===== config.mk =====
export PLATFORM = ihp-sg13g2
export DESIGN_NAME = rom_stream_ctrl
export DESIGN_NICKNAME = d
export VERILOG_FILES = /design/src/rtl/rom_stream_ctrl.sv
export SDC_FILE = /design/constraint.sdc
export NUM_CORES = 1
export LEC_CHECK = 0
export ABC_AREA = 0
export BUFFER_PORTS_ARGS = -buffer_cell sg13g2_buf_1
export CAP_MARGIN = 20
export CORE_AREA = 18 18 181 152
export CTS_CLUSTER_SIZE = 8
export DETAILED_ROUTE_END_ITERATION = 10
export DIE_AREA = 0 0 199 170
export SYNTH_ARGS = -nofsm -noshare
export SYNTH_HDL_FRONTEND = slang
export SYNTH_SLANG_ARGS = --single-unit

===== constraint.sdc =====
create_clock -name clk_i -period 1.06 [get_ports clk_i]
set_input_delay 0 -clock clk_i [delete_from_list [all_inputs] [get_ports clk_i]]
set_output_delay 0 -clock clk_i [all_outputs]
set_load 0.05 [all_outputs]

===== src/rtl/rom_stream_ctrl.sv =====
// Streams a ROM burst to valid/ready: word[base] valid 2 cycles after start, then one word/cycle; fetch stalls while output is held.
// Optional `ROM_STREAM_ZERO_SKIP_EN drops all-zero words and counts them on skip_cnt_o.
module rom_stream_ctrl #(
  parameter int MEMORY_WIDTH = 72,
  parameter int ADDRS_WIDTH  = 8,
  parameter int CNT_WIDTH    = ADDRS_WIDTH + 1
) (
  input  logic                    clk_i,
  input  logic                    rst_n_i,
  input  logic                    start_i,
  input  logic [ADDRS_WIDTH-1:0]  base_addr_i,
  input  logic [CNT_WIDTH-1:0]    num_words_i,
  output logic                    busy_o,
  output logic                    done_o,
  output logic [ADDRS_WIDTH-1:0]  addrs_mem_o,
  output logic                    rd_mem_ld_o,
  input  logic [MEMORY_WIDTH-1:0] mem_data_i,
  output logic [MEMORY_WIDTH-1:0] data_o,
  output logic                    valid_o,
`ifdef ROM_STREAM_ZERO_SKIP_EN
  output logic [CNT_WIDTH-1:0]    skip_cnt_o,
`endif
  input  logic                    ready_i
);

  typedef enum logic [1:0] {S_IDLE, S_READ, S_DRAIN, S_DONE} state_t;

  state_t                  r_state;
  logic [ADDRS_WIDTH-1:0]  r_addr;
  logic [CNT_WIDTH-1:0]    r_remaining;
  logic [MEMORY_WIDTH-1:0] r_data;
  logic                    r_valid;
  logic                    r_busy;
  logic                    r_done;
`ifdef ROM_STREAM_ZERO_SKIP_EN
  logic [CNT_WIDTH-1:0]    r_skip_cnt;
`endif

  logic w_out_free;
  logic w_fetch;
  logic w_last_fetch;
  logic w_load;

  // The ROM read is combinational, so the fetch strobe must follow ready_i in the same cycle.
  assign w_out_free   = ~r_valid | ready_i;
  assign w_fetch      = (r_state == S_READ) && (r_remaining != '0) && w_out_free;
  assign w_last_fetch = w_fetch && (r_remaining == CNT_WIDTH'(1));
`ifdef ROM_STREAM_ZERO_SKIP_EN
  assign w_load       = w_fetch && (mem_data_i != '0);
`else
  assign w_load       = w_fetch;
`endif

  always_ff @(posedge clk_i or negedge rst_n_i) begin
    if (!rst_n_i) begin
      r_state     <= S_IDLE;
      r_addr      <= '0;
      r_remaining <= '0;
      r_data      <= '0;
      r_valid     <= 1'b0;
      r_busy      <= 1'b0;
      r_done      <= 1'b0;
`ifdef ROM_STREAM_ZERO_SKIP_EN
      r_skip_cnt  <= '0;
`endif
    end else begin
      r_done <= 1'b0;
      if (r_valid && ready_i)
        r_valid <= 1'b0;
      if (w_load) begin
        r_data  <= mem_data_i;
        r_valid <= 1'b1;
      end
      if (w_fetch) begin
        r_addr      <= r_addr + 1'b1;
        r_remaining <= r_remaining - 1'b1;
      end
`ifdef ROM_STREAM_ZERO_SKIP_EN
      if (w_fetch && !w_load)
        r_skip_cnt <= r_skip_cnt + 1'b1;
`endif
      case (r_state)
        S_IDLE: begin
          if (start_i) begin
            r_addr      <= base_addr_i;
            r_remaining <= num_words_i;
            r_busy      <= 1'b1;
`ifdef ROM_STREAM_ZERO_SKIP_EN
            r_skip_cnt  <= '0;
`endif
            if (num_words_i == '0) begin
              r_state <= S_DONE;
              r_done  <= 1'b1;
            end else begin
              r_state <= S_READ;
            end
          end
        end
        S_READ: begin
          if (w_last_fetch)
            r_state <= S_DRAIN;
        end
        S_DRAIN: begin
          if (w_out_free) begin
            r_state <= S_DONE;
            r_done  <= 1'b1;
          end
        end
        S_DONE: begin
          r_state <= S_IDLE;
          r_busy  <= 1'b0;
        end
        default: r_state <= S_IDLE;
      endcase
    end
  end

  assign busy_o      = r_busy;
  assign done_o      = r_done;
  assign addrs_mem_o = r_addr;
  assign rd_mem_ld_o = w_fetch;
  assign data_o      = r_data;
  assign valid_o     = r_valid;
`ifdef ROM_STREAM_ZERO_SKIP_EN
  assign skip_cnt_o  = r_skip_cnt;
`endif

endmodule


==> results.cfg <==
[finish]
fin_area_um2 = 11800
area_growth_pct = 60.7
num_antenna_cells = 0
layout_common_cells = 220 x buf_1, 90 x dlygate4sd3_1, 87 x dfrbpq_1
finalNetCount = 718
layout-drive-gt1-share_pct = 11.4
layout_commonest_cell = buf_1
final_cell_count_no_fill = 638
fillCellCount = 1078

[sta]
maxSlewViolCount = 0
clock.fmax_mhz = 882
hold_viol = 0
drv_fanout = 1
worst_slack_ns = -0.0738
rsz0062_at_grt = yes
setup_viol = 71
clock-skew-final_ns = 0.00568
worst_pin_slew_ns = 0.282
relSlewSlack_pct = 88.7
period_share_pct = 107
post-route-min-period_ns = 1.13

[clocking]
clkTransAtPathRegs_ns = 0.03
cts_tree = done
cts_buffer_depth = 2
htree_levels = 4
cts_sinks = 94
numCtsBuffers = 17
cts_root_buf = buf_8
clock_latency_ns = 0.29

[floorplanning]
nWellTaps = 0
start_util_pct = 34.0
fp.coreArea_um2 = 21500
dieArea_um2 = 33800
fp-row-count = 35
fp.dieW_um = 199
io_pins = 177
die_height_um = 170

[worst_setup_path]
cp-start-kind = flop
crit_chain = nor4_2 > nand3_1 > nand2_2 > buf_8 > buf_16 > inv_8 > buf_16
crit_required_ns = 1.06
crit_fanout = 3
crit_type = reg -> out
critPathMaxStageDelay_ns = 0.18
cp_slowest_cell = dfrbpq_1
crit_top_cell = buf_16
critPathArrivalTime_ns = 1.13
worstSetupEndpointType = output port

[grt]
grt_usage_pct = 7.11
use_metal3_pct = 11.3
top_usage_layer = Metal2
grt_max_degree = 17
metal4_usage_pct = 0
grtUsagemetal2_pct = 17.9
grt_antenna_before_repair = 0
grt_pass1_wl_mm = 27.1
gr-total-overflow = 0
grt_pass1_vias = 3709

[power_and_ir_drop]
seqPwrFrac_pct = 46.2
worst_ir_drop_vdd_mv = 10.9
p_per_area_nw_per_um2 = 1150
p_int_mw = 9.99
p_comb_share_pct = 28.0
leakage_nw = 738
power.switching_mw = 3.59
swShare_pct = 26.4
pwr-share-clk_pct = 25.8

[status]
status = finished with violations
violations = fanout limit, setup timing

[placement]
port_buffers = 176
dpl.cell_count = 508
place_area_um2 = 8950
place_congestion = 0.549
post-dp-hpwl_mm = 12.9

[synth]
synth_comb_area_leader = multiplexers
synth_xor_area_share_pct = 2.58
ys_seq_area_share_pct = 62.9
synthCells = 286
synth_cell_types = 29
synthesis.area_um2 = 7320
synth-simple-area-share_pct = 7.84
syn_area_per_cell_um2 = 25.6
synthMuxAreaShare_pct = 18.4
yosys_register_bits = 94
synth_warnings = 1
synth_nets = 379
synth_compound_area_share_pct = 3.00

[drt]
num_vias = 3301
final_antenna_net_count = 0
drcViolationCount = 0
wl_per_cell_um = 28.1
viasPerCell = 5.17
routed_wl_mm = 18.0
drt_iter0_markers = 128
dr.pass1.iters = 4

[flow_run]
maxCapViolations = 0

[hold_path]
hold_path.class = in -> async
==> power groups by stage <==
stage	Combinational (mW)	Clock, mW	Sequential [mW]
6_report	3.81	3.50	6.27
5_1_grt	4.02	3.72	6.35
4_1_cts	3.78	3.57	6.27
3_5_place_dp	3.30	0	6.29
3_3_place_gp	3.26	0	6.28
2_1_floorplan	1.21	0	7.45
==> registers in the layout (all words and copies together) (netlist names) <==
| register | flops |
|---|---|
| done_o | 1 |
| r_remaining | 9 |
| data_o | 72 |
| addrs_mem_o | 8 |
| busy_o | 1 |
| r_state | 2 |
| valid_o | 1 |
==> routing by layer <==
metal	wire [µm]	share of wire [%]
Metal2	9790	55
Metal3	7820	44
Metal4	343	1.9
Metal5	0	0
==> critical path, delay by kind of cell, from the launching register on <==
family | cells | cell delay, ns
buffers and inverters | 4 | 0.26
and+or+nand+nor | 3 | 0.40
DFF | 1 | 0.18
==> final timing paths <==
check / depth (start not counted) / start / slack (ns) / endpoint
worst min register to register: 1 / r_state[0] / 0.29 / busy_o
worst max-delay path: 7 / r_remaining[7] / -0.07 / rd_mem_ld_o
min in group clk_i: 4 / ready_i / 0.11 / valid_o
worst min-delay path: 1 / rst_n_i / 0.02 / data_o[4]
worst max register to register: 7 / r_remaining[7] / -0.07 / data_o[30]
max in group asynchronous: 3 / rst_n_i / 0.67 / data_o[29]
==> stage by stage <==
step	setup slack [ns]	util (%)	total power, mW	setup TNS [ns]	hold WS [ns]
after floorplan	-0.0287	-	8.66	-1.08	0.0970
after global placement	-0.0375	41.6	9.54	-1.61	0.180
after detailed placement	-0.0531	41.6	9.59	-1.73	0.180
after CTS	-0.0886	54.3	13.6	-3.44	0.0254
after global routing	-0.173	54.6	14.1	-9.95	0.0286
final	-0.0738	54.6	13.6	-3.04	0.0199
==> cell type report <==
cell class	instances	area, µm²	share of cell area, %
sequential	94	4620	39.3
timing repair buffer	334	3910	33.3
multi-input combinational	175	2350	20.0
clock buffer	30	844	7.18
inverter	3	29.0	0.247
clock inverter	2	10.9	0.0926
==> synth_stat cells <==
cell      instances  area [µm²]
a21oi_1          16         145
nor3_1            3        27.2
and4_1            1        14.5
mux2_2            4        79.8
xnor2_1           1        14.5
nor4_1            2        21.8
buf_16            5         227
or2_1             1        9.07
nand3_1           7        63.5
o21ai_1           7        63.5
mux2_1           70        1270
and2_1            3        27.2
nor4_2            1        21.8
nand2_1           7        50.8
nand3b_1          2        25.4
nand2_2           1        10.9
nand2b_1          5        45.4
a22oi_1           1        10.8
nand2b_2          1        14.5
nor2b_1           3        27.2
dfrbpq_1         94        4600
nor2_1           22         160
buf_4             1        14.5
buf_1             4        29.0
buf_8             4        94.3
nand4_1           4        43.5
inv_1             3        16.3
nor2_2            1        10.9
xor2_1           12         174
==> cells by family after synthesis <==
logic type / Yosys count
xor gates and xnor gates: 13
buffers and inverters: 17
and+or+nand+nor: 64
DFF: 94
AOI/OAI and AO/OA: 24
muxes: 74
==> what timing repair did <==
action                                  4_1_cts  5_1_grt
pin swaps                                     2       12
setup buffers                                 5        4
endpoints found under the hold margin        91        0
hold buffers                                 90        0
gates resized for setup                      27        7
endpoints found under the setup margin       71       89
No activity file was read; power rests on OpenSTA's default activity.
